Note: the PDK is modified. The flow below ran on ASAP7 with modified .lib files, in which the cells' delays, pin capacitances and power were randomly rescaled. The results are therefore not those of the original ASAP7. The other PDK files (.lef, .gds, wire RC) are unchanged.

--- src/rtl/seg7_pkg.sv ---
// Shared constants and scan-state encoding for the multiplexed 7-segment display scanner.
// Also holds the default digit count and timing used by seg7_scan_ctrl.
package seg7_pkg;

    localparam int NDIG_DEF  = 3;
    localparam int DWELL_DEF = 8192;
    localparam int BLANK_DEF = 64;

    localparam logic [6:0]  SEG_OFF = 7'h7F;
    // Wide enough for any practical digit count; users truncate to NDIG bits.
    localparam logic [31:0] CA_NONE = '1;

    typedef logic [0:0] scan_state_t;
    localparam scan_state_t ST_SHOW  = 1'b0;
    localparam scan_state_t ST_BLANK = 1'b1;

endpackage

--- src/rtl/h27seg.sv ---
// Hex nibble to active-low {g,f,e,d,c,b,a} segment decoder, purely combinational.
module h27seg
    import seg7_pkg::*;
(
    input  logic [3:0] hex,
    output logic [6:0] seg
);

    always_comb begin
        // NOTE: every path assigns seg first, so no latch can be inferred.
        seg = SEG_OFF;
        case (hex)
            4'h0: seg = 7'h40;
            4'h1: seg = 7'h79;
            4'h2: seg = 7'h24;
            4'h3: seg = 7'h30;
            4'h4: seg = 7'h19;
            4'h5: seg = 7'h12;
            4'h6: seg = 7'h02;
            4'h7: seg = 7'h78;
            4'h8: seg = 7'h00;
            4'h9: seg = 7'h10;
            4'hA: seg = 7'h08;
            4'hB: seg = 7'h03;
            4'hC: seg = 7'h46;
            4'hD: seg = 7'h21;
            4'hE: seg = 7'h06;
            4'hF: seg = 7'h0E;
            default: seg = SEG_OFF;
        endcase
    end

endmodule

--- src/rtl/seg7_scan_ctrl.sv ---
// Scan scheduler for a multiplexed common-anode display: digit sequencing, blanking,
// PWM brightness and frame-aligned value updates. Outputs are registered from next-state.
module seg7_scan_ctrl
    import seg7_pkg::*;
#(
    parameter int NDIG  = NDIG_DEF,
    parameter int DWELL = DWELL_DEF,
    parameter int BLANK = BLANK_DEF
) (
    input  logic              clk,
    input  logic              resetn,
    input  logic              wr_valid,
    input  logic [4*NDIG-1:0] wr_data,
    input  logic [NDIG-1:0]   wr_dp,
    output logic              wr_ready,
    input  logic [3:0]        bright,
    output logic [NDIG-1:0]   ca,
    output logic [6:0]        s7,
    output logic              dp,
    output logic              frame
);

    localparam int CMAX = (DWELL > BLANK) ? DWELL : BLANK;
    localparam int CW   = (CMAX > 1) ? $clog2(CMAX) : 1;
    localparam int IW   = (NDIG > 1) ? $clog2(NDIG) : 1;

    scan_state_t       state_q, state_d;
    logic [CW-1:0]     cnt_q, cnt_d;
    logic [IW-1:0]     idx_q, idx_d;
    logic              started_q, started_d;
    logic [3:0]        pwm_q, pwm_d;
    logic [4*NDIG-1:0] shadow_q, shadow_d, pend_q, pend_d;
    logic [NDIG-1:0]   shadow_dp_q, shadow_dp_d, pend_dp_q, pend_dp_d;
    logic              wr_ready_q, wr_ready_d;
    logic [NDIG-1:0]   ca_q, ca_d;
    logic [6:0]        s7_q, s7_d;
    logic              dp_q, dp_d, frame_q, frame_d;
    logic              wrap, xfer, commit, lit;
    logic [3:0]        nib;
    logic [6:0]        seg;

    always_comb begin
        state_d   = state_q;
        cnt_d     = cnt_q + CW'(1);
        idx_d     = idx_q;
        started_d = started_q;
        wrap      = 1'b0;
        case (state_q)
            ST_SHOW: begin
                if (cnt_q == CW'(DWELL - 1)) begin
                    state_d = ST_BLANK;
                    cnt_d   = '0;
                end
            end
            default: begin
                if (cnt_q == CW'(BLANK - 1)) begin
                    state_d   = ST_SHOW;
                    cnt_d     = '0;
                    started_d = 1'b1;
                    // The blank after reset leads straight into digit 0 without a frame.
                    if (!started_q) begin
                        idx_d = '0;
                    end else if (idx_q == IW'(NDIG - 1)) begin
                        idx_d = '0;
                        wrap  = 1'b1;
                    end else begin
                        idx_d = idx_q + IW'(1);
                    end
                end
            end
        endcase
    end

    always_comb begin
        xfer        = wr_valid && wr_ready_q;
        commit      = wrap && !wr_ready_q;
        shadow_d    = commit ? pend_q : shadow_q;
        shadow_dp_d = commit ? pend_dp_q : shadow_dp_q;
        pend_d      = xfer ? wr_data : pend_q;
        pend_dp_d   = xfer ? wr_dp : pend_dp_q;
        wr_ready_d  = commit ? 1'b1 : (xfer ? 1'b0 : wr_ready_q);

        // pwm_q is the duty phase of the cycle now on the pins; pwm_d is the next one.
        pwm_d   = pwm_q + {3'b000, state_q == ST_SHOW};
        lit     = (state_d == ST_SHOW) && (pwm_d < bright);
        nib     = shadow_d[4*idx_d +: 4];
        ca_d    = (state_d == ST_SHOW) ? ~(NDIG'(1) << idx_d) : NDIG'(CA_NONE);
        s7_d    = lit ? seg : SEG_OFF;
        dp_d    = lit ? ~shadow_dp_d[idx_d] : 1'b1;
        frame_d = (state_d == ST_BLANK) && (cnt_d == CW'(BLANK - 1)) &&
                  (idx_d == IW'(NDIG - 1)) && started_d;
    end

    h27seg u_dec (
        .hex (nib),
        .seg (seg)
    );

    // NOTE: pending and shadow are reset too, so a write in flight at reset is discarded.
    always_ff @(posedge clk or negedge resetn) begin
        if (!resetn) begin
            state_q     <= ST_BLANK;
            cnt_q       <= '0;
            idx_q       <= '0;
            started_q   <= 1'b0;
            pwm_q       <= '0;
            shadow_q    <= '0;
            shadow_dp_q <= '0;
            pend_q      <= '0;
            pend_dp_q   <= '0;
            wr_ready_q  <= 1'b1;
            ca_q        <= NDIG'(CA_NONE);
            s7_q        <= SEG_OFF;
            dp_q        <= 1'b1;
            frame_q     <= 1'b0;
        end else begin
            // NOTE: non-blocking assignments keep every register sampling pre-edge values.
            state_q     <= state_d;
            cnt_q       <= cnt_d;
            idx_q       <= idx_d;
            started_q   <= started_d;
            pwm_q       <= pwm_d;
            shadow_q    <= shadow_d;
            shadow_dp_q <= shadow_dp_d;
            pend_q      <= pend_d;
            pend_dp_q   <= pend_dp_d;
            wr_ready_q  <= wr_ready_d;
            ca_q        <= ca_d;
            s7_q        <= s7_d;
            dp_q        <= dp_d;
            frame_q     <= frame_d;
        end
    end

    assign wr_ready = wr_ready_q;
    assign ca       = ca_q;
    assign s7       = s7_q;
    assign dp       = dp_q;
    assign frame    = frame_q;

endmodule

--- config.mk ---
export PLATFORM = asap7
export DESIGN_NAME = seg7_scan_ctrl
export DESIGN_NICKNAME = d
export VERILOG_FILES = /design/src/rtl/seg7_pkg.sv /design/src/rtl/h27seg.sv /design/src/rtl/seg7_scan_ctrl.sv
export SDC_FILE = /design/constraint.sdc
export NUM_CORES = 1
export LEC_CHECK = 0
export BC_NLDM_LIB_FILES = /design/modified/asap7sc7p5t_AO_RVT_FF_nldm_211120.lib /design/modified/asap7sc7p5t_INVBUF_RVT_FF_nldm_220122.lib /design/modified/asap7sc7p5t_OA_RVT_FF_nldm_211120.lib /design/modified/asap7sc7p5t_SIMPLE_RVT_FF_nldm_211120.lib /design/modified/asap7sc7p5t_SEQ_RVT_FF_nldm_220123.lib
export BUFFER_PORTS_ARGS = -buffer_cell BUFx2_ASAP7_75t_R
export CELL_PAD_IN_SITES_DETAIL_PLACEMENT = 1
export CELL_PAD_IN_SITES_GLOBAL_PLACEMENT = 1
export CORE_MARGIN = 1
export CORE_UTILIZATION = 49
export CORNER = BC
export CTS_CLUSTER_DIAMETER = 5
export CTS_CLUSTER_SIZE = 28
export DETAILED_ROUTE_END_ITERATION = 6
export PLACE_DENSITY_LB_ADDON = 0.1
export RECOVER_POWER = 25
export SETUP_SLACK_MARGIN = 30.0
export SLEW_MARGIN = 10
export SYNTH_ARGS = -nofsm -noshare
export SYNTH_HDL_FRONTEND = slang
export SYNTH_SLANG_ARGS = --single-unit
--- constraint.sdc ---
# times in ps, capacitances in fF
create_clock -name clk -period 440 [get_ports clk]
set_input_delay 44 -clock clk [delete_from_list [all_inputs] [get_ports clk]]
set_output_delay 44 -clock clk [all_outputs]
set_load 1 [all_outputs]
--- asap7_excerpts/config.mk ---
# From asap7/config.mk (excerpt)
# A value set with ?= is a default, which the design's own settings replace.
export DONT_USE_CELLS          = *x1p*_ASAP7* *xp*_ASAP7*
export DONT_USE_CELLS          += SDF* ICG*
export PLACE_DENSITY ?= 0.60
export MIN_ROUTING_LAYER       ?= M2
export MIN_CLK_ROUTING_LAYER   ?= M4
export MAX_ROUTING_LAYER       ?= M7
--- asap7_excerpts/tech.lef ---
# From asap7/lef/asap7_tech_1x_201209.lef (excerpt)
LAYER M1
  TYPE ROUTING ;
  DIRECTION VERTICAL ;
  PITCH 0.036 ;
  WIDTH 0.018 ;
END M1
LAYER M2
  TYPE ROUTING ;
  DIRECTION HORIZONTAL ;
  WIDTH 0.018 ;
  PITCH 0.045 0.036 ;
END M2
LAYER M3
  TYPE ROUTING ;
  DIRECTION VERTICAL ;
  PITCH 0.036 ;
  WIDTH 0.018 ;
END M3
LAYER M4
  TYPE ROUTING ;
  DIRECTION HORIZONTAL ;
  PITCH 0.048 ;
  WIDTH 0.024 ;
END M4
LAYER M5
  TYPE ROUTING ;
  DIRECTION VERTICAL ;
  PITCH 0.048 ;
  WIDTH 0.024 ;
END M5
LAYER M6
  TYPE ROUTING ;
  DIRECTION HORIZONTAL ;
  PITCH 0.064 ;
  WIDTH 0.032 ;
END M6
LAYER M7
  TYPE ROUTING ;
  DIRECTION VERTICAL ;
  PITCH 0.064 ;
  WIDTH 0.032 ;
  TYPE ROUTING ;
  DIRECTION VERTICAL ;
END M7
# From asap7/lef/asap7sc7p5t_28_R_1x_220121a.lef (excerpt)
SITE asap7sc7p5t
  CLASS CORE ;
  SIZE 0.054 BY 0.270 ;
END asap7sc7p5t
--- asap7_excerpts/setRC.tcl ---
# From asap7/setRC.tcl (excerpt)
# kohm/um and fF/um, for estimates until the routed wires are extracted.
set_layer_rc -layer M2 -resistance 4.62311E-02 -capacitance 1.84542E-01
set_layer_rc -layer M3 -resistance 3.63251E-02 -capacitance 1.53955E-01
set_layer_rc -layer M4 -resistance 2.03083E-02 -capacitance 1.89434E-01
set_layer_rc -layer M5 -resistance 1.93005E-02 -capacitance 1.71593E-01
set_layer_rc -layer M6 -resistance 1.18619E-02 -capacitance 1.76146E-01
set_layer_rc -layer M7 -resistance 1.25311E-02 -capacitance 1.47030E-01
set_wire_rc -signal -resistance 3.23151E-02 -capacitance 1.73323E-01
set_wire_rc -clock -resistance 5.13971E-02 -capacitance 1.44549E-01
--- asap7_excerpts/modified/cells.lib ---
/* Modified .lib (not the original ASAP7 values) */
/* An excerpt, not the whole library; the values are the modified ones that the flow read. It holds,
   for a selection of cell families, the type with the most instances after synthesis of run 1. Some
   cells of the worst setup path after synthesis of run 1 are included. Delay tables are given for
   some arcs of that path, cut to the rows and columns near its slews and loads. Of an arc's
   conditions, only those that set its delay on the path are kept. Further tables are examples, with
   their first few index points only. Units and nominal conditions, the same in each file, are given
   once. Everything else is left out. */
/* /design/modified/asap7sc7p5t_AO_RVT_FF_nldm_211120.lib (modified) */
library (asap7sc7p5t_AO_RVT_FF_nldm_211120) {
  delay_model : table_lookup;
  capacitive_load_unit (1,ff);
  leakage_power_unit : "1pW";
  time_unit : "1ps";
  voltage_unit : "1V";
  nom_voltage : 0.77;
  lu_table_template (delay_template_7x7_x1) {
    variable_1 : input_net_transition;
    variable_2 : total_output_net_capacitance;
  }
  cell (AO21x1_ASAP7_75t_R) {
    area : 0.08748;
    leakage_power () {
      value : 80.3748;
    }
    pin (Y) {
      direction : output;
      function : "(A1 * A2) + (B)";
      max_capacitance : 46.08;
    }
    pin (A1) {
      direction : input;
      capacitance : 0.75021;
      rise_capacitance : 0.75021;
      fall_capacitance : 0.740032;
    }
    pin (A2) {
      direction : input;
      capacitance : 0.767349;
      rise_capacitance : 0.767349;
      fall_capacitance : 0.767141;
    }
    pin (B) {
      direction : input;
      capacitance : 0.7677;
      rise_capacitance : 0.75845;
      fall_capacitance : 0.7677;
    }
  }
  cell (AO221x1_ASAP7_75t_R) {
    area : 0.1458;
    pin (Y) {
      direction : output;
      function : "(A1 * A2) + (B1 * B2) + (C)";
      max_capacitance : 46.08;
      timing () {
        related_pin : "B1";
        timing_sense : positive_unate;
        timing_type : combinational;
        when : "(A1 * !A2 * B2 * !C)";
        cell_fall (delay_template_7x7_x1) {
          index_1 ("20, 40, 80");
          index_2 ("0.72, 1.44");
          values ( \
            "25.0515, 27.8124", \
            "29.9539, 32.7641", \
            "36.7563, 39.6747" \
          );
        }
      }
    }
    pin (A1) {
      direction : input;
      capacitance : 0.634522;
      rise_capacitance : 0.625425;
      fall_capacitance : 0.634522;
    }
    pin (A2) {
      direction : input;
      capacitance : 0.593157;
      rise_capacitance : 0.589715;
      fall_capacitance : 0.593157;
    }
    pin (B1) {
      direction : input;
      capacitance : 0.690226;
      rise_capacitance : 0.690209;
      fall_capacitance : 0.690226;
    }
    pin (B2) {
      direction : input;
      capacitance : 0.650479;
      rise_capacitance : 0.650479;
      fall_capacitance : 0.644338;
    }
    pin (C) {
      direction : input;
      capacitance : 0.646639;
      rise_capacitance : 0.637292;
      fall_capacitance : 0.646639;
    }
  }
}
/* /design/modified/asap7sc7p5t_INVBUF_RVT_FF_nldm_220122.lib (modified) */
library (asap7sc7p5t_INVBUF_RVT_FF_nldm_211120) {
  lu_table_template (delay_template_7x7_x1) {
    variable_1 : input_net_transition;
    variable_2 : total_output_net_capacitance;
  }
  cell (BUFx12f_ASAP7_75t_R) {
    area : 0.26244;
    pin (Y) {
      direction : output;
      function : "A";
      max_capacitance : 368.64;
      timing () {
        related_pin : "A";
        timing_sense : positive_unate;
        timing_type : combinational;
        cell_rise (delay_template_7x7_x1) {
          index_1 ("20, 40");
          index_2 ("11.52, 23.04");
          values ( \
            "19.4205, 22.9688", \
            "23.2058, 26.8139" \
          );
        }
      }
    }
    pin (A) {
      direction : input;
      capacitance : 2.54971;
      rise_capacitance : 2.54971;
      fall_capacitance : 2.54497;
    }
  }
  cell (BUFx2_ASAP7_75t_R) {
    area : 0.0729;
    leakage_power () {
      value : 144.384;
    }
    pin (Y) {
      direction : output;
      function : "A";
      max_capacitance : 92.16;
    }
    pin (A) {
      direction : input;
      capacitance : 0.565501;
      rise_capacitance : 0.565501;
      fall_capacitance : 0.565172;
    }
  }
  cell (INVx1_ASAP7_75t_R) {
    area : 0.04374;
    leakage_power () {
      value : 42.0749;
    }
    pin (Y) {
      direction : output;
      function : "!A";
      max_capacitance : 46.08;
    }
    pin (A) {
      direction : input;
      capacitance : 0.772599;
      rise_capacitance : 0.772556;
      fall_capacitance : 0.772599;
    }
  }
  cell (INVx2_ASAP7_75t_R) {
    area : 0.05832;
    pin (Y) {
      direction : output;
      function : "!A";
      max_capacitance : 92.16;
      timing () {
        related_pin : "A";
        timing_sense : negative_unate;
        timing_type : combinational;
        cell_rise (delay_template_7x7_x1) {
          index_1 ("5, 10, 20");
          index_2 ("1.44, 2.88");
          values ( \
            "6.26068, 8.74895", \
            "8.03514, 10.9175", \
            "10.5715, 14.4165" \
          );
        }
      }
    }
    pin (A) {
      direction : input;
      capacitance : 1.49211;
      rise_capacitance : 1.49102;
      fall_capacitance : 1.49211;
    }
  }
}
/* /design/modified/asap7sc7p5t_OA_RVT_FF_nldm_211120.lib (modified) */
library (asap7sc7p5t_OA_RVT_FF_nldm_211120) {
  lu_table_template (delay_template_7x7_x1) {
    variable_1 : input_net_transition;
    variable_2 : total_output_net_capacitance;
  }
  cell (OA21x2_ASAP7_75t_R) {
    area : 0.10206;
    leakage_power () {
      value : 144.439;
    }
    pin (Y) {
      direction : output;
      function : "(A1 * B) + (A2 * B)";
      max_capacitance : 92.16;
      timing () {
        related_pin : "A1";
        timing_sense : positive_unate;
        timing_type : combinational;
        cell_rise (delay_template_7x7_x1) {
          index_1 ("5, 10");
          index_2 ("1.44, 2.88, 5.76");
          values ( \
            "14.3599, 16.6833, 20.6631", \
            "15.7017, 18.0256, 22.0023" \
          );
        }
      }
    }
    pin (A1) {
      direction : input;
      capacitance : 0.581256;
      rise_capacitance : 0.573513;
      fall_capacitance : 0.581256;
    }
    pin (A2) {
      direction : input;
      capacitance : 0.609581;
      rise_capacitance : 0.609581;
      fall_capacitance : 0.609516;
    }
    pin (B) {
      direction : input;
      capacitance : 0.598142;
      rise_capacitance : 0.598142;
      fall_capacitance : 0.591497;
    }
  }
}
/* /design/modified/asap7sc7p5t_SIMPLE_RVT_FF_nldm_211120.lib (modified) */
library (asap7sc7p5t_SIMPLE_RVT_FF_nldm_250407) {
  lu_table_template (delay_template_7x7) {
    variable_1 : input_net_transition;
    variable_2 : total_output_net_capacitance;
  }
  power_lut_template (power_template_7x7) {
    variable_1 : input_transition_time;
    variable_2 : total_output_net_capacitance;
  }
  cell (AND2x2_ASAP7_75t_R) {
    area : 0.08748;
    cell_leakage_power : 151.707;
    leakage_power () {
      value : 151.707;
    }
    pin (Y) {
      direction : output;
      function : "(A * B)";
      max_capacitance : 92.16;
      timing () {
        related_pin : "A";
        timing_sense : positive_unate;
        timing_type : combinational;
        cell_rise (delay_template_7x7) {
          index_1 ("5, 10");
          index_2 ("1.44, 2.88");
          values ( \
            "11.8744, 13.9077", \
            "12.667, 14.6983" \
          );
        }
      }
      internal_power () {
        related_pin : "B";
        rise_power (power_template_7x7) {
          index_1 ("5, 10, 20");
          index_2 ("1.44, 2.88");
          values ( \
            "0.456204, 0.471439", \
            "0.449306, 0.462622", \
            "0.440625, 0.448861" \
          );
        }
      }
    }
    pin (A) {
      direction : input;
      capacitance : 0.74084;
      rise_capacitance : 0.74084;
      fall_capacitance : 0.726049;
    }
    pin (B) {
      direction : input;
      capacitance : 0.755884;
      rise_capacitance : 0.754742;
      fall_capacitance : 0.755884;
    }
  }
  cell (MAJx2_ASAP7_75t_R) {
    area : 0.13122;
    cell_leakage_power : 202.546;
    leakage_power () {
      value : 202.546;
    }
    pin (Y) {
      direction : output;
      function : "(A * B) + (A * C) + (B * C)";
      max_capacitance : 92.16;
      timing () {
        related_pin : "A";
        timing_sense : positive_unate;
        timing_type : combinational;
        when : "(!B * C)";
        cell_rise (delay_template_7x7) {
          index_1 ("10, 20, 40");
          index_2 ("1.44, 2.88, 5.76");
          values ( \
            "21.1134, 24.1141, 29.2428", \
            "24.453, 27.4448, 32.5615", \
            "29.2603, 32.2818, 37.4842" \
          );
        }
      }
    }
    pin (A) {
      direction : input;
      capacitance : 0.778905;
      rise_capacitance : 0.778905;
      fall_capacitance : 0.778544;
    }
    pin (B) {
      direction : input;
      capacitance : 1.47583;
      rise_capacitance : 1.46279;
      fall_capacitance : 1.47583;
    }
    pin (C) {
      direction : input;
      capacitance : 1.27093;
      rise_capacitance : 1.26792;
      fall_capacitance : 1.27093;
    }
  }
  cell (NAND2x1_ASAP7_75t_R) {
    area : 0.08748;
    cell_leakage_power : 92.0087;
    leakage_power () {
      value : 92.0087;
    }
    pin (Y) {
      direction : output;
      function : "(!A) + (!B)";
      max_capacitance : 46.08;
      timing () {
        related_pin : "A";
        timing_sense : negative_unate;
        timing_type : combinational;
        cell_fall (delay_template_7x7) {
          index_1 ("10, 20, 40");
          index_2 ("1.44, 2.88, 5.76");
          values ( \
            "10.6496, 14.5158, 22.1078", \
            "12.4179, 16.8308, 24.7174", \
            "14.8087, 20.127, 29.1297" \
          );
        }
      }
    }
    pin (A) {
      direction : input;
      capacitance : 1.18688;
      rise_capacitance : 1.18688;
      fall_capacitance : 1.14984;
    }
    pin (B) {
      direction : input;
      capacitance : 1.1886;
      rise_capacitance : 1.18683;
      fall_capacitance : 1.1886;
    }
  }
  cell (NOR2x1_ASAP7_75t_R) {
    area : 0.08748;
    cell_leakage_power : 72.9379;
    leakage_power () {
      value : 72.9379;
    }
    pin (Y) {
      direction : output;
      function : "(!A * !B)";
      max_capacitance : 46.08;
    }
    pin (A) {
      direction : input;
      capacitance : 1.23107;
      rise_capacitance : 1.18961;
      fall_capacitance : 1.23107;
    }
    pin (B) {
      direction : input;
      capacitance : 1.24773;
      rise_capacitance : 1.24773;
      fall_capacitance : 1.24552;
    }
  }
  cell (NOR2x2_ASAP7_75t_R) {
    area : 0.1458;
    pin (Y) {
      direction : output;
      function : "(!A * !B)";
      max_capacitance : 92.16;
      timing () {
        related_pin : "B";
        timing_sense : negative_unate;
        timing_type : combinational;
        cell_rise (delay_template_7x7) {
          index_1 ("20, 40");
          index_2 ("1.44, 2.88, 5.76");
          values ( \
            "9.99812, 13.0011, 17.8632", \
            "12.5737, 16.4665, 22.8312" \
          );
        }
      }
    }
    pin (A) {
      direction : input;
      capacitance : 2.38239;
      rise_capacitance : 2.30382;
      fall_capacitance : 2.38239;
    }
    pin (B) {
      direction : input;
      capacitance : 2.51604;
      rise_capacitance : 2.51604;
      fall_capacitance : 2.51127;
    }
  }
  cell (OR2x2_ASAP7_75t_R) {
    area : 0.08748;
    cell_leakage_power : 179.422;
    leakage_power () {
      value : 179.422;
    }
    pin (Y) {
      direction : output;
      function : "(A) + (B)";
      max_capacitance : 92.16;
    }
    pin (A) {
      direction : input;
      capacitance : 0.62579;
      rise_capacitance : 0.612047;
      fall_capacitance : 0.62579;
    }
    pin (B) {
      direction : input;
      capacitance : 0.623526;
      rise_capacitance : 0.623526;
      fall_capacitance : 0.622903;
    }
  }
  cell (OR5x2_ASAP7_75t_R) {
    area : 0.13122;
    pin (Y) {
      direction : output;
      function : "(A) + (B) + (C) + (D) + (E)";
      max_capacitance : 92.16;
      timing () {
        related_pin : "A";
        timing_sense : positive_unate;
        timing_type : combinational;
        cell_fall (delay_template_7x7) {
          index_1 ("20, 40, 80, 160");
          index_2 ("2.88, 5.76, 11.52");
          values ( \
            "35.2656, 40.4237, 48.7382", \
            "40.1275, 45.2724, 53.6034", \
            "48.2804, 53.4792, 61.9405", \
            "60.5282, 65.734, 74.1329" \
          );
        }
      }
    }
    pin (A) {
      direction : input;
      capacitance : 0.618317;
      rise_capacitance : 0.618317;
      fall_capacitance : 0.616681;
    }
    pin (B) {
      direction : input;
      capacitance : 0.569572;
      rise_capacitance : 0.557182;
      fall_capacitance : 0.569572;
    }
    pin (C) {
      direction : input;
      capacitance : 0.567404;
      rise_capacitance : 0.554261;
      fall_capacitance : 0.567404;
    }
    pin (D) {
      direction : input;
      capacitance : 0.567269;
      rise_capacitance : 0.553309;
      fall_capacitance : 0.567269;
    }
    pin (E) {
      direction : input;
      capacitance : 0.613019;
      rise_capacitance : 0.598257;
      fall_capacitance : 0.613019;
    }
  }
  cell (TIEHIx1_ASAP7_75t_R) {
    area : 0.04374;
    cell_leakage_power : 1.15889;
    leakage_power () {
      value : 1.15889;
    }
    pin (H) {
      direction : output;
      function : "1";
    }
  }
  cell (XOR2x2_ASAP7_75t_R) {
    area : 0.16038;
    cell_leakage_power : 299.668;
    leakage_power () {
      value : 299.668;
    }
    pin (Y) {
      direction : output;
      function : "(A * !B) + (!A * B)";
      max_capacitance : 92.16;
      timing () {
        related_pin : "A";
        timing_sense : non_unate;
        timing_type : combinational;
        cell_rise (delay_template_7x7) {
          index_1 ("5, 10, 20");
          index_2 ("1.44, 2.88");
          values ( \
            "33.3287, 37.0587", \
            "35.4458, 39.1818", \
            "39.1277, 42.8668" \
          );
        }
      }
      internal_power () {
        related_pin : "B";
        rise_power (power_template_7x7) {
          index_1 ("5, 10");
          index_2 ("1.44, 2.88, 5.76");
          values ( \
            "1.10267, 1.11418, 1.13319", \
            "1.09223, 1.10607, 1.12111" \
          );
        }
      }
    }
    pin (A) {
      direction : input;
      capacitance : 1.20495;
      rise_capacitance : 1.11165;
      fall_capacitance : 1.20495;
    }
    pin (B) {
      direction : input;
      capacitance : 1.30891;
      rise_capacitance : 1.30891;
      fall_capacitance : 1.30099;
    }
  }
}
/* /design/modified/asap7sc7p5t_SEQ_RVT_FF_nldm_220123.lib (modified) */
library (asap7sc7p5t_SEQ_RVT_FF_nldm_220123) {
  lu_table_template (delay_template_7x7) {
    variable_1 : input_net_transition;
    variable_2 : total_output_net_capacitance;
  }
  power_lut_template (passive_power_template_7x1) {
    variable_1 : input_transition_time;
  }
  cell (DFFASRHQNx1_ASAP7_75t_R) {
    area : 0.37908;
    leakage_power () {
      value : 223.085;
    }
    pin (QN) {
      direction : output;
      function : "IQN";
      max_capacitance : 46.08;
      timing () {
        related_pin : "CLK";
        timing_sense : non_unate;
        timing_type : rising_edge;
        cell_fall (delay_template_7x7) {
          index_1 ("5, 10, 20");
          index_2 ("2.88, 5.76");
          values ( \
            "53.7701, 64.8484", \
            "55.5387, 66.6136", \
            "58.764, 69.8395" \
          );
        }
      }
    }
    pin (CLK) {
      direction : input;
      capacitance : 0.513215;
      rise_capacitance : 0.513215;
      fall_capacitance : 0.513017;
      internal_power () {
        when : "(!D * !RESETN * !SETN * !QN)";
        rise_power (passive_power_template_7x1) {
          index_1 ("5, 10, 20");
          values ( \
            "0.27429, 0.270321, 0.266477" \
          );
        }
      }
    }
    pin (D) {
      direction : input;
      capacitance : 0.635898;
      rise_capacitance : 0.635898;
      fall_capacitance : 0.632921;
    }
    pin (RESETN) {
      direction : input;
      capacitance : 0.818967;
      rise_capacitance : 0.818967;
      fall_capacitance : 0.816309;
    }
    pin (SETN) {
      direction : input;
      capacitance : 1.18775;
      rise_capacitance : 1.18535;
      fall_capacitance : 1.18775;
    }
    ff (IQN,IQNN) {
      clear : "!SETN";
      clocked_on : "CLK";
      next_state : "!D";
      preset : "!RESETN";
    }
  }
}
# results with the modified .lib
==> After elaboration in Yosys (flattened, before gate mapping) <==
Memories as Yosys holds them, arrays and structs flattened.
Index checks and enable logic that the tools add are counted.
W data, S select, Z words.
{ "totals": {"regBits": 64, "mem_bits_ro": 112, "input_bits": 22, "out_inout_bits": 13, "word_cells": 64, "n_memories": 1} }
{ "memory_table": {"columns": ["memory", "depth", "width", "rd", "rd_clocked_by_memory_dff", "wr", "line", "text"], "rows": [
  ["(no name shown)", 16, 7, 1, 0, 0, "h27seg.sv:12", "case (hex)"]
]} }
{ "op_classes": {"addsub": 3, "magnitude_cmp": 2, "n_eq_ne": 5, "n_shift": 2, "n_mux": 25, "bitwise": 4, "reduce_logical": 8} }
{ "op_table": {"columns": ["cell", "n"], "rows": [
  ["$mux W13", 3],
  ["$eq A13 B6 Y1 const B", 2],
  ["$add A13 B1 Y13 const B", 1],
  ["$eq A13 B13 Y1 const B", 1],
  ["$mux W1", 13],
  ["$mux W12", 1],
  ["$shiftx A12 B5 Y4", 1],
  ["$mux W2", 4],
  ["$mux W7", 1],
  ["$logic_and A1 B1 Y1", 6],
  ["$mux W3", 2],
  ["$add A4 B1 Y4", 1],
  ["$eq A2 B2 Y1 const B", 2],
  ["$lt A4 B4 Y1", 1],
  ["$lt A2 B3 Y1 const B", 1],
  ["$not A1 Y1", 3],
  ["$not A3 Y3", 1],
  ["$shl A1 B2 Y3 const A", 1],
  ["$add A2 B1 Y2 const B", 1],
  ["$bmux W1 S2", 1],
  ["$reduce_bool A2 Y1", 1],
  ["$logic_not A1 Y1", 1]
]} }

==> Logic depth before layout (Yosys ltp) <==
Gate-level depths: netlist of run 1.
{ "logic_depth": {"ltp_word": 11, "depth_mapped": 13, "depth_no_buf": 10} }

==> Modules after synthesis <==
From an unflattened synthesis of run 1, not the netlist that was laid out.
{ "hier_totals": {"hier_cells": 319, "area_unflattened_um2": 49.047} }
{ "by_module_without_submodules": {"columns": ["mod", "instances", "cells_each", "area_per_inst_um2", "seq_area_each_um2"], "rows": [
  ["seg7_scan_ctrl", 1, 285, 45.519, 24.261],
  ["h27seg", 1, 34, 3.528, 0.000]
]} }

==> Worst setup path before layout of run 1 <==
Ideal clock, no wire load.
{ "synth_timing": {"path_type": "register to register", "startpoint": "register cnt_q[0]", "endpoint": "register s7_q[5] (netlist: s7[5])", "setup_ps": 17.2, "arrival_time_ps": 317.9, "required_time_ps": 422.8, "slack_ps": 104.8, "stages_incl_launch_ff": 12, "path_buffers": 2, "synth_period_minus_slack_ps": 335.2, "cell_sequence": "DFFASRHQNx1 > OR5x2 > NOR2x2 > BUFx12f > NAND2x1 > AOI21x1 > NOR2x2 > AO221x1 > BUFx3 > INVx2 > MAJx2 > AO221x1"} }
{ "synth_via": {"elab_chain_len": 8, "word_cells_on_any_way": 16, "classes_between": "eq/ne: 2; shift: 1; mux: 9; bitwise: 1; reduce/logical: 2; memory: 1"} }
{ "synth_lines": {"columns": ["item", "line", "text"], "rows": [
  ["start: declaration", "seg7_scan_ctrl.sv:28", "logic [CW-1:0] cnt_q, cnt_d;"],
  ["start signal: assignment", "seg7_scan_ctrl.sv:119", "cnt_q <= cnt_d;"],
  ["$eq A13 B6 Y1", "seg7_scan_ctrl.sv:56", "if (cnt_q == CW'(BLANK - 1)) begin"],
  ["$mux W1", "seg7_scan_ctrl.sv:56", null],
  ["$mux W1", "seg7_scan_ctrl.sv:48", "case (state_q)"],
  ["$logic_and A1 B1 Y1", "seg7_scan_ctrl.sv:76", "commit = wrap && !wr_ready_q;"],
  ["$mux W12", "seg7_scan_ctrl.sv:77", "shadow_d = commit ? pend_q : shadow_q;"],
  ["$shiftx A12 B5 Y4", "seg7_scan_ctrl.sv:86", "nib = shadow_d[4*idx_d +: 4];"],
  ["$mem_v2 Z16 W7", null, null],
  ["$mux W7 (*)", "seg7_scan_ctrl.sv:88", "s7_d = lit ? seg : SEG_OFF;"],
  ["named net s7_d[5]", "seg7_scan_ctrl.sv:36", "logic [6:0] s7_q, s7_d;"],
  ["end signal: assignment", "seg7_scan_ctrl.sv:113", "s7_q <= SEG_OFF;"],
  ["end signal: assignment", "seg7_scan_ctrl.sv:129", "s7_q <= s7_d;"],
  ["end: declaration", "seg7_scan_ctrl.sv:36", null]
]} }
The timed path passes the listed nets; every way through them passes the cells marked *.
A chain may end at the register's enable or synchronous reset.

==> Final worst setup path of run 1 <==
{ "layout_timing": {"startpoint": "register cnt_q[0]", "endpoint": "register s7_q[1] (netlist: s7[1])"} }
Same word-level chain as after synthesis.

==> Use of the excerpt's cells after synthesis of run 1 <==
{ "synth_cells_by_type": {"columns": ["cell_type", "n", "total_area_um2"], "rows": [
  ["DFFASRHQNx1", 64, 24.261],
  ["INVx1", 28, 1.225],
  ["AND2x2", 27, 2.362],
  ["NOR2x1", 18, 1.575],
  ["AO21x1", 17, 1.487],
  ["XOR2x2", 10, 1.604],
  ["OR2x2", 9, 0.787],
  ["NAND2x1", 8, 0.700],
  ["AO221x1", 7, 1.021],
  ["OA21x2", 5, 0.510],
  ["BUFx2", 4, 0.292],
  ["BUFx12f", 2, 0.525],
  ["NOR2x2", 2, 0.292],
  ["MAJx2", 2, 0.262],
  ["INVx2", 2, 0.117],
  ["OR5x2", 1, 0.131],
  ["TIEHIx1", 1, 0.044],
  ["other types (20)", 68, 8.311],
  ["total", 275, 45.504]
]} }

==> Slew, load and delay along the worst setup path after synthesis of run 1 <==
Ideal clock, no wire load.
{ "synth_launch": {"path_type": "register to register", "launch_clock_arrival_ps": 0.0} }
{ "synth_arcs": {"columns": ["cell_type", "pins", "edges", "input_slew_ps", "fanout", "output_load_fF", "arc_delay_ps", "out_arrival_ps"], "rows": [
  ["DFFASRHQNx1", "CLK -> QN", "rise -> fall", 0.0, 6, 5.11, 60.6, 60.6],
  ["OR5x2", "A -> Y", "fall -> fall", 43.0, 3, 4.52, 43.7, 104.2],
  ["NOR2x2", "B -> Y", "fall -> rise", 20.2, 3, 4.85, 16.4, 120.6],
  ["BUFx12f", "A -> Y", "rise -> rise", 24.6, 10, 11.76, 20.4, 141.0],
  ["NAND2x1", "A -> Y", "rise -> fall", 12.1, 3, 2.64, 14.3, 155.3],
  ["AOI21x1", "A2 -> Y", "fall -> rise", 25.4, 9, 8.55, 35.4, 190.7],
  ["NOR2x2", "B -> Y", "rise -> fall", 60.0, 7, 6.81, 26.9, 217.6],
  ["AO221x1", "B1 -> Y", "fall -> fall", 32.5, 1, 0.68, 28.0, 245.5],
  ["BUFx3", "A -> Y", "fall -> fall", 9.7, 7, 6.74, 20.7, 266.3],
  ["INVx2", "A -> Y", "fall -> rise", 15.8, 2, 1.64, 10.0, 276.2],
  ["MAJx2", "A -> Y", "rise -> rise", 11.7, 1, 0.59, 19.9, 296.1],
  ["AO221x1", "A2 -> Y", "rise -> rise", 8.0, 1, 0.64, 21.8, 317.9]
]} }
{ "synth_capture": {"arrival_time_ps": 317.9, "required_time_ps": 422.8, "slack_ps": 104.8} }

# results with the modified .lib
==> results of run 1 <==
metal layers:
layer / GRT usage [%] / wire [microns] / vias up
M2: 16.5 / 301 / 1525
M5: 2.51 / 22 / 0
M3: 13.0 / 350 / 111
M4: 2.42 / 51 / 20
M6: 0 / 0 / 0
M1: - / - / 1065
M7: 0 / 0 / -
synth_stat cells, types with 2 or more instances:
master | instances | share of area [%]
XOR2x2 | 10 | 3.5
AO21x1 | 17 | 3.3
AOI221x1 | 3 | 1.3
BUFx12f | 2 | 1.2
OR3x1 | 7 | 1.3
OAI21x1 | 4 | 1.0
INVx1 | 28 | 2.7
XNOR2x2 | 3 | 1.1
OR5x1 | 4 | 1.0
MAJx2 | 2 | 0.58
AND3x1 | 8 | 1.5
AND2x2 | 27 | 5.2
BUFx2 | 4 | 0.64
INVx2 | 2 | 0.26
NAND2x1 | 8 | 1.5
NOR2x1 | 18 | 3.5
NOR2x2 | 2 | 0.64
OR2x2 | 9 | 1.7
AO221x1 | 7 | 2.2
BUFx3 | 3 | 0.58
DFFASRHQNx1 | 64 | 53
AOI21x1 | 16 | 4.1
AND4x1 | 9 | 2.0
OA21x2 | 5 | 1.1
critical path, stage by stage (launching register included):
cell	delay (ps)
DFFASRHQNx1	72
OR5x2	45
NOR2x2	31
NAND2x1	22
AOI21x1	40
AND2x2	30
AOI221x1	52
AND2x2	29
XNOR2x1	13
AO221x1	25
cell usage in the layout (no fill, tap or decap), drive strengths merged, types with 3 or more instances in the layout:
cell type / instances
OAI21: 4
INV: 34
AO21: 17
OR2: 9
DFFASRHQN: 64
XNOR2: 4
AND4: 9
XOR2: 10
OA21: 5
TIEHI: 64
AND3: 8
AO221: 7
NOR2: 20
NAND2: 8
AOI221: 3
OR5: 5
AND2: 28
BUF: 53
OR3: 7
AOI21: 16
power by group through the flow:
| stage | clock network [mW] | logic (mW) | registers, mW |
|---|---|---|---|
| after floorplan | 0 | 0.0187 | 0.135 |
| after global placement | 0 | 0.0285 | 0.136 |
| after detailed placement | 0 | 0.0288 | 0.136 |
| after CTS | 0.113 | 0.0291 | 0.132 |
| after global routing | 0.120 | 0.0322 | 0.133 |
| final | 0.113 | 0.0300 | 0.132 |
cell families after synthesis:
| kind of cell | after synthesis | share of synthesized area, % |
|---|---|---|
| simple gates | 98 | 21.0 |
| buf+inv | 41 | 5.90 |
| xor+xnor | 14 | 4.97 |
| other cells | 1 | 0.0961 |
| compound gates | 55 | 14.2 |
| flops | 64 | 53.3 |
| fa+ha+maj | 2 | 0.577 |
stage by stage:
stage,worst slack [ps],util (%),hold slack (ps),instances
after floorplan,105,-,14.3,338
after global placement,74.0,57.0,45.1,432
after detailed placement,66.8,57.0,45.2,432
after CTS,61.0,58.4,2.20,448
after global routing,46.5,58.9,0.724,454
final,62.0,58.9,4.55,454
flip-flops by register name, indices dropped and copies added, names as in the netlist:
name	cells
cnt_q	13
pend_q	12
shadow_q	12
s7	7
pwm_q	4
ca	3
pend_dp_q	3
shadow_dp_q	3
idx_q	2
dp	1
frame	1
started_q	1
state_q	1
wr_ready	1
how the worst min path moves through the flow:
stage / startpoint / to / slack (ps) / depth (start not counted)
after global routing: wr_data[0] / pend_q[0] / 0.7 / 2
final: wr_data[0] / pend_q[0] / 5 / 2
after CTS: wr_data[9] / pend_q[9] / 2 / 2
after detailed placement: shadow_q[3] / shadow_q[3] / 45 / 1
after global placement: shadow_q[10] / shadow_q[10] / 45 / 1
after floorplan: resetn / ca[0] / 14 / 0
timing repair:
| item | CTS | global route |
|---|---|---|
| hold buffers | 1 | 6 |
| hold endpoints to repair | 1 | 6 |
| gates resized for setup | 0 | 0 |
| setup buffers | 0 | 0 |
area by class of cell:
type                            count  area (sq um)
Clock buffer                       11         0.889
Clock inverter                      4         0.233
Fill cell                         634          37.2
Inverter                           30          1.34
Multi-Input combinational cell    169          18.5
Sequential cell                    64          24.3
Tap cell                           70          2.04
Tie cell                           64          2.80
Timing Repair Buffer               42          3.08
==> results.py, run 1 <==
metrics = {
    "worst_setup_path": {
        "crit_end": "s7[1]",
        "rr_startpoint": "cnt_q[0]",
        "arrival_ps": 413,
        "worst_r2r_endpoint": "s7[1]",
        "critPathLaunchType": "register",
        "worstPathRequired_ps": 475,
        "crit_fanout": 12,
        "critPathLaunch": "cnt_q[0]",
        "reg2regPathDepth": 9,
        "critPathCaptureType": "register",
        "worstSetupPathType": "reg2reg",
        "r2r_slack_ps": 62,
    },
    "clock_tree": {
        "path_clk_slew_ps": 27,
        "worstSkewPairLatency_ps": 50,
        "cts-root-buf": "BUFx2",
        "cts_tree": "built",
        "cts_sinks": 64,
        "htree_levels": 3,
        "clk_path_buf_depth": 2,
        "cts_made_buffers": 9,
    },
    "final_layout": {
        "fin_nets": 402,
        "fin_area_sq_um": 53.2,
        "num_antenna_cells": 0,
        "syn2layout_area_growth_pct": 16.8,
        "layout-drive-gt1-share_pct": 31.8,
    },
    "global_routing": {
        "grt_max_degree": 65,
        "grt.overflow.total": 0,
        "grt_pass1_vias": 2659,
        "grt_pass1_wl_microns": 1240,
        "track_usage_pct": 6.96,
    },
    "die": {
        "start_util_pct": 50.4,
        "dieWidth_microns": 11.6,
        "coreArea_sq_um": 90.3,
        "die-area_sq_um": 135,
        "num_rows": 35,
        "io_pins": 35,
        "chipHeight_microns": 11.6,
    },
    "timing": {
        "slew_headroom_pct": 15.2,
        "fmax_mhz": 2650,
        "worst_pin_slew_ps": 271,
        "rsz0062_at_grt": "false",
        "finalMaxSlewViolations": 0,
        "finalCriticalPeriod_ps": 378,
        "setup_tns_ps": 0,
        "min_period_over_period_pct": 85.9,
        "finClkSkew_ps": 5.12,
        "hold_violations": 0,
        "setup_violations": 0,
    },
    "synth": {
        "netlist_instances": 275,
        "synth.distinct_cells": 37,
        "synth_seq_cells": 64,
        "ys_warn_count": 1,
        "seq_area_frac_synth_pct": 53.3,
        "synth_area_sq_um": 45.5,
        "ys.flop_type": "DFFASRHQNx1",
        "synth.avg_cell_area_sq_um": 0.165,
        "async_flop_share_pct": 100,
    },
    "outcome": {
        "status": "complete, no violations",
    },
    "placement": {
        "placement.io_buffers": 34,
        "dpl_cell_area_sq_um": 51.5,
        "gp_congestion": 0.537,
        "dp_hpwl_microns": 537,
    },
    "pwr": {
        "power_switching_mw": 0.102,
        "power-per-cell-area_nw_per_um2": 5170,
        "report.power.total_mw": 0.275,
        "ir_worst_vdd_mv": 1.31,
        "seq_power_share_pct": 48.1,
        "leakage_nw": 35.5,
        "pwr-share-clk_pct": 41.0,
        "power_frac_comb_pct": 10.9,
        "swShare_pct": 37.2,
        "intPower_mw": 0.172,
    },
    "detailed_routing": {
        "wirelength_microns": 726,
        "num_vias": 2721,
        "drtIter0Drc": 76,
        "drc_errors": 0,
        "dr.pass1.iters": 4,
        "routedWlPerCell_microns": 1.60,
        "ant_nets": 0,
        "routed_via_density": 5.99,
    },
    "run": {
        "drv_cap": 0,
    },
    "worst_hold_path": {
        "hp-class": "in2reg",
    },
}
(Power assumes the default switching activity.)
==> run 2: changes to the inputs <==
CTS_BUF_LIST = BUFx16f_ASAP7_75t_R   (was not set)
# results with the modified .lib
==> run 2 against run 1 <==
Via count increased by 0.48%. Clock power up 120%. Combinational power fell by 4%. First-iteration DRC count is 47% higher. Design area grew 3.0%. Maximum frequency barely moved. Critical path depth unchanged. Count of clock-buffer cells in the layout is 2 lower. Global-route usage rose by 0.13 points. Total power increased by 51%. Setup slack better by 0.16 ps. Highest routed layer unchanged.
==> results.py, run 2 (synthesized netlist as in run 1, its figures left out) <==
metrics = {
    "worst_hold_path": {
        "min_to": "wr_ready",
        "min_path_cells": 2,
        "hp-class": "in2reg",
        "min-delay-start": "wr_valid",
    },
    "clock_tree": {
        "cts_made_buffers": 9,
        "cts_sinks": 64,
        "htree_levels": 3,
        "cts_tree": "built",
        "cts-root-buf": "BUFx16f",
        "cts_hold_buf": 0,
        "path_clk_slew_ps": 9,
        "postCtsSetupBuffers": 0,
        "cts_resized": 0,
        "worstSkewPairLatency_ps": 40,
        "clk_path_buf_depth": 2,
    },
    "die": {
        "start_util_pct": 50.4,
        "chipHeight_microns": 11.6,
        "io_pins": 35,
        "num_rows": 35,
        "dieWidth_microns": 11.6,
        "die-area_sq_um": 135,
        "coreArea_sq_um": 90.3,
    },
    "pwr": {
        "seq_power_share_pct": 32.3,
        "report.power.total_mw": 0.415,
        "ir_worst_vdd_mv": 3.23,
        "swShare_pct": 29.7,
        "leakage_nw": 39.0,
        "power_frac_comb_pct": 6.9,
        "pwr-share-clk_pct": 60.8,
        "power-per-cell-area_nw_per_um2": 7590,
        "power_switching_mw": 0.123,
        "intPower_mw": 0.292,
    },
    "worst_setup_path": {
        "path_delay_family": "simple AND/OR/NAND/NOR gates",
        "path_cells": "OR5x2 -> NOR2x2 -> NAND2x1 -> AOI21x1 -> AND2x2 -> AOI221x1 -> AND2x2 -> XNOR2x1 -> AO221x1",
        "crit_fanout": 12,
        "worstSetupPathType": "reg2reg",
        "critPathLaunchType": "register",
        "crit_buf_inv": 0,
        "rr_startpoint": "cnt_q[0]",
        "r2r_slack_ps": 62,
        "slowest_delay_ps": 67,
        "slowest_stage": "DFFASRHQNx1",
        "reg2regPathDepth": 9,
        "critPathCaptureType": "register",
        "arrival_ps": 400,
        "path_common_cell": "AND2x2",
        "worst_r2r_endpoint": "s7[1]",
        "worstPathRequired_ps": 462,
    },
    "final_layout": {
        "fin_area_sq_um": 54.7,
        "largest_reg_flops": 13,
        "reg_top3": "cnt_q x13, pend_q x12, shadow_q x12",
        "layout-drive-gt1-share_pct": 30.0,
        "num_antenna_cells": 0,
        "regMostFlops": "cnt_q",
        "fin_nets": 395,
        "layout.cells.non_filler": 447,
        "fin_util_pct": 60.6,
        "syn2layout_area_growth_pct": 20.3,
        "final_cell_mix": "DFFASRHQNx1 (64), TIEHIx1 (64), BUFx2 (34)",
    },
    "timing": {
        "hold_violations": 0,
        "setup_violations": 0,
        "slew_headroom_pct": 19.7,
        "worst_slack_ps": 62.2,
        "fmax_mhz": 2650,
        "setup_tns_ps": 0,
        "fin_hold_ws_ps": 10.9,
        "finClkSkew_ps": 3.44,
        "finalCriticalPeriod_ps": 378,
        "worst_pin_slew_ps": 257,
        "finalMaxSlewViolations": 0,
        "min_period_over_period_pct": 85.9,
        "rsz0062_at_grt": "false",
    },
    "placement": {
        "dp_hpwl_microns": 537,
        "dp.cells": 432,
        "place_ws_ps": 66.8,
        "placement.io_buffers": 34,
        "dpl_cell_area_sq_um": 51.5,
        "gp_congestion": 0.537,
    },
    "detailed_routing": {
        "wirelength_microns": 732,
        "wl_m4_microns": 50,
        "routed_via_density": 6.12,
        "drtIter0Drc": 112,
        "num_vias": 2734,
        "routedWlPerCell_microns": 1.64,
        "drc_errors": 0,
        "drt-m2-wl_microns": 304,
        "dr.pass1.iters": 4,
        "dr_wl_m3_microns": 354,
        "ant_nets": 0,
    },
    "run": {
        "drv_cap": 0,
    },
    "global_routing": {
        "grt.overflow.total": 0,
        "track_usage_pct": 7.09,
        "grt_max_degree": 65,
        "grt_pass1_wl_microns": 1250,
        "grt_pass1_vias": 2679,
    },
    "outcome": {
        "status": "complete, no violations",
    },
}
run 2: cell count changes in the layout (fill, tap and decap cells not counted):
cell,previous run,this run
BUFx16f,0,9
BUFx2,50,34
BUFx4f,2,0
INVx1,28,30
run 2: worst max-delay path by stage:
stage	from	endpoint	slack (ps)	cells after the start
floorplan	cnt_q[0]	s7[5]	105	11
global route	cnt_q[0]	s7[1]	48	9
CTS	cnt_q[0]	s7[1]	63	9
global placement	cnt_q[0]	s7[1]	74	9
finish	cnt_q[0]	s7[1]	62	9
detailed placement	cnt_q[0]	s7[1]	67	9
run 2: per-layer routing:
metal | vias to the layer above | part of all wire (%) | global-route usage [%]
M2 | 1561 | 42 | 16.6
M6 | 0 | 0 | 0
M7 | - | 0 | 0
M3 | 101 | 48 | 13.4
M4 | 21 | 6.8 | 2.34
M1 | 1051 | - | -
M5 | 0 | 3.0 | 2.79
run 2: layout make-up:
cell class	count	area [sq um]
clock buffers	9	2.89
clock inverters	6	0.321
fillers	626	35.6
inverters	30	1.34
multi-input cells	169	18.5
flip-flops and latches	64	24.3
well taps	70	2.04
tie cells	64	2.80
repair buffers	35	2.57
run 2: power groups by stage:
stage / Sequential, mW / Combinational, mW / Clock [mW]
3_5_place_dp: 0.136 / 0.0288 / 0
5_1_grt: 0.134 / 0.0310 / 0.260
4_1_cts: 0.134 / 0.0289 / 0.253
6_report: 0.134 / 0.0289 / 0.252
2_1_floorplan: 0.135 / 0.0187 / 0
3_3_place_gp: 0.136 / 0.0285 / 0
==> run 3: changes to the inputs <==
BUFFER_PORTS_ARGS = -buffer_cell BUFx4_ASAP7_75t_R   (was -buffer_cell BUFx2_ASAP7_75t_R)
# results with the modified .lib
==> run 3 against run 2 <==
Non-clock buffer count stayed put. Critical path depth is 1 lower. Via count is 2.3% lower. Count of clock-buffer cells in the layout stayed put. Routed wire length is 4.8% lower. First-iteration DRC count is 41% lower. Global-route usage is 0.28 points lower. Utilization is 1.1 points higher. Clock skew hardly changed. Design area is 1.8% higher. Total power hardly changed. Setup slack better by 4.6 ps. Largest cell class unchanged.
==> results.py, run 3 (synthesized netlist as in run 1, its figures left out) <==
metrics = {
    "detailed_routing": {
        "drc_errors": 0,
        "ant_nets": 0,
        "drtIter0Drc": 66,
        "wirelength_microns": 697,
        "routed_via_density": 5.98,
        "num_vias": 2672,
        "drt-m2-wl_microns": 300,
        "dr.pass1.iters": 4,
        "dr_wl_m3_microns": 333,
        "routedWlPerCell_microns": 1.56,
        "wl_m4_microns": 48,
    },
    "final_layout": {
        "final_cell_mix": "DFFASRHQNx1 (64), TIEHIx1 (64), BUFx4 (33)",
        "largest_reg_flops": 13,
        "regArea_sq_um": 24.3,
        "multi_input_area_sq_um": 18.5,
        "fillers": 617,
        "layout-drive-gt1-share_pct": 29.7,
        "syn2layout_area_growth_pct": 22.4,
        "fin_nets": 395,
        "num_antenna_cells": 0,
        "regMostFlops": "cnt_q",
        "reg_top3": "cnt_q x13, pend_q x12, shadow_q x12",
    },
    "global_routing": {
        "grt.overflow.total": 0,
        "track_usage_pct": 6.80,
        "grt_max_degree": 65,
        "use_m4_pct": 2.19,
        "m3_usage_pct": 13.1,
        "top_usage_layer": "M2",
        "grt_pass1_vias": 2642,
        "grt_use_m2_pct": 16.1,
        "grt_pass1_wl_microns": 1210,
    },
    "pwr": {
        "swShare_pct": 29.0,
        "power_switching_mw": 0.121,
        "leakage_nw": 41.2,
        "intPower_mw": 0.294,
        "power-per-cell-area_nw_per_um2": 7450,
        "pwr-share-clk_pct": 60.2,
        "power_frac_comb_pct": 7.5,
        "ir_worst_vdd_mv": 3.16,
        "seq_power_share_pct": 32.3,
    },
    "die": {
        "dieWidth_microns": 11.6,
        "chipHeight_microns": 11.6,
        "io_pins": 35,
        "die-area_sq_um": 135,
        "num_rows": 35,
        "start_util_pct": 50.4,
        "coreArea_sq_um": 90.3,
    },
    "worst_setup_path": {
        "critPathCaptureType": "register",
        "critPathLaunchType": "register",
        "crit_fanout": 12,
        "worstPathRequired_ps": 462,
        "path_common_cell": "AO221x1",
        "critPathLaunch": "cnt_q[0]",
        "arrival_ps": 395,
        "worstSetupPathType": "reg2reg",
        "path_cells": "OR5x2 -> NOR2x2 -> NAND2x1 -> AOI21x1 -> AND2x2 -> AO221x1 -> XNOR2x1 -> AO221x1",
        "slowest_delay_ps": 66,
        "slowest_stage": "DFFASRHQNx1",
        "path_delay_family": "simple AND/OR/NAND/NOR gates",
        "crit_buf_inv": 0,
        "rr_startpoint": "cnt_q[0]",
    },
    "timing": {
        "rsz0062_at_grt": "false",
        "slew_headroom_pct": 22.7,
        "fmax_mhz": 2680,
        "setup_violations": 0,
        "setup_tns_ps": 0,
        "worst_slack_ps": 66.8,
        "worst_pin_slew_ps": 247,
        "min_period_over_period_pct": 84.8,
        "finClkSkew_ps": 3.40,
        "finalCriticalPeriod_ps": 373,
        "fin_hold_ws_ps": 16.1,
        "finalMaxSlewViolations": 0,
        "hold_violations": 0,
    },
    "worst_hold_path": {
        "min-delay-start": "wr_valid",
        "hp-class": "in2reg",
    },
    "clock_tree": {
        "cts-root-buf": "BUFx16f",
        "path_clk_slew_ps": 9,
        "clk_path_buf_depth": 2,
        "cts_sinks": 64,
        "cts_hold_buf": 0,
        "cts_made_buffers": 9,
        "postCtsSetupBuffers": 0,
        "cts_tree": "built",
        "htree_levels": 3,
        "worstSkewPairLatency_ps": 40,
        "cts_resized": 0,
    },
    "placement": {
        "dp_hpwl_microns": 514,
        "place_ws_ps": 71.9,
        "placement.io_buffers": 34,
        "gp_congestion": 0.544,
    },
    "run": {
        "drv_cap": 0,
    },
    "outcome": {
        "status": "complete, no violations",
    },
}
==> run 3: cell types whose count changed in the layout (fill, tap and decap cells not counted) <==
cell and change:
BUFx2 -33, BUFx4 +33, INVx2 -2, INVx1 +1, INVx3 +1
==> run 3: stage by stage <==
stage / cell area, sq um / instances / total power [mW] / utilization (%)
floorplan: 48.3 / 338 / 0.154 / -
global placement: 52.5 / 432 / 0.167 / 58.1
finish: 55.7 / 447 / 0.415 / 61.7
global route: 55.7 / 447 / 0.428 / 61.7
detailed placement: 52.5 / 432 / 0.167 / 58.1
CTS: 55.7 / 447 / 0.418 / 61.7
==> run 3: path summary, 6_finish.rpt <==
check	end	slack, ps	depth (start not counted)
max	s7[1]	67	8
min	wr_ready	16	2
max reg2reg	s7[1]	67	8
min reg2reg	shadow_q[1]	46	1
max in group asynchronous	wr_ready	291	1
min in group asynchronous	pwm_q[3]	57	1
==> run 3: area by class of cell <==
class                           instances  area share [%]
Clock buffer                            9            5.18
Clock inverter                          6           0.576
Inverter                               30            2.41
Multi-Input combinational cell        169            33.2
Sequential cell                        64            43.6
Tap cell                               70            3.66
Tie cell                               64            5.03
Timing Repair Buffer                   35            6.34
==> run 3: layer usage <==
layer | share of wire (%) | vias to the layer above
M1 | - | 1052
M5 | 2.2 | 0
M2 | 43 | 1503
M6 | 0 | 0
M4 | 6.9 | 21
M3 | 48 | 96
M7 | 0 | -
==> run 3: power groups by stage <==
stage               combinational [mW]  clock (mW)  sequential (mW)
finish                          0.0311       0.250            0.134
global route                    0.0332       0.260            0.135
floorplan                       0.0187           0            0.135
CTS                             0.0313       0.252            0.134
detailed placement              0.0312           0            0.136
global placement                0.0309           0            0.136
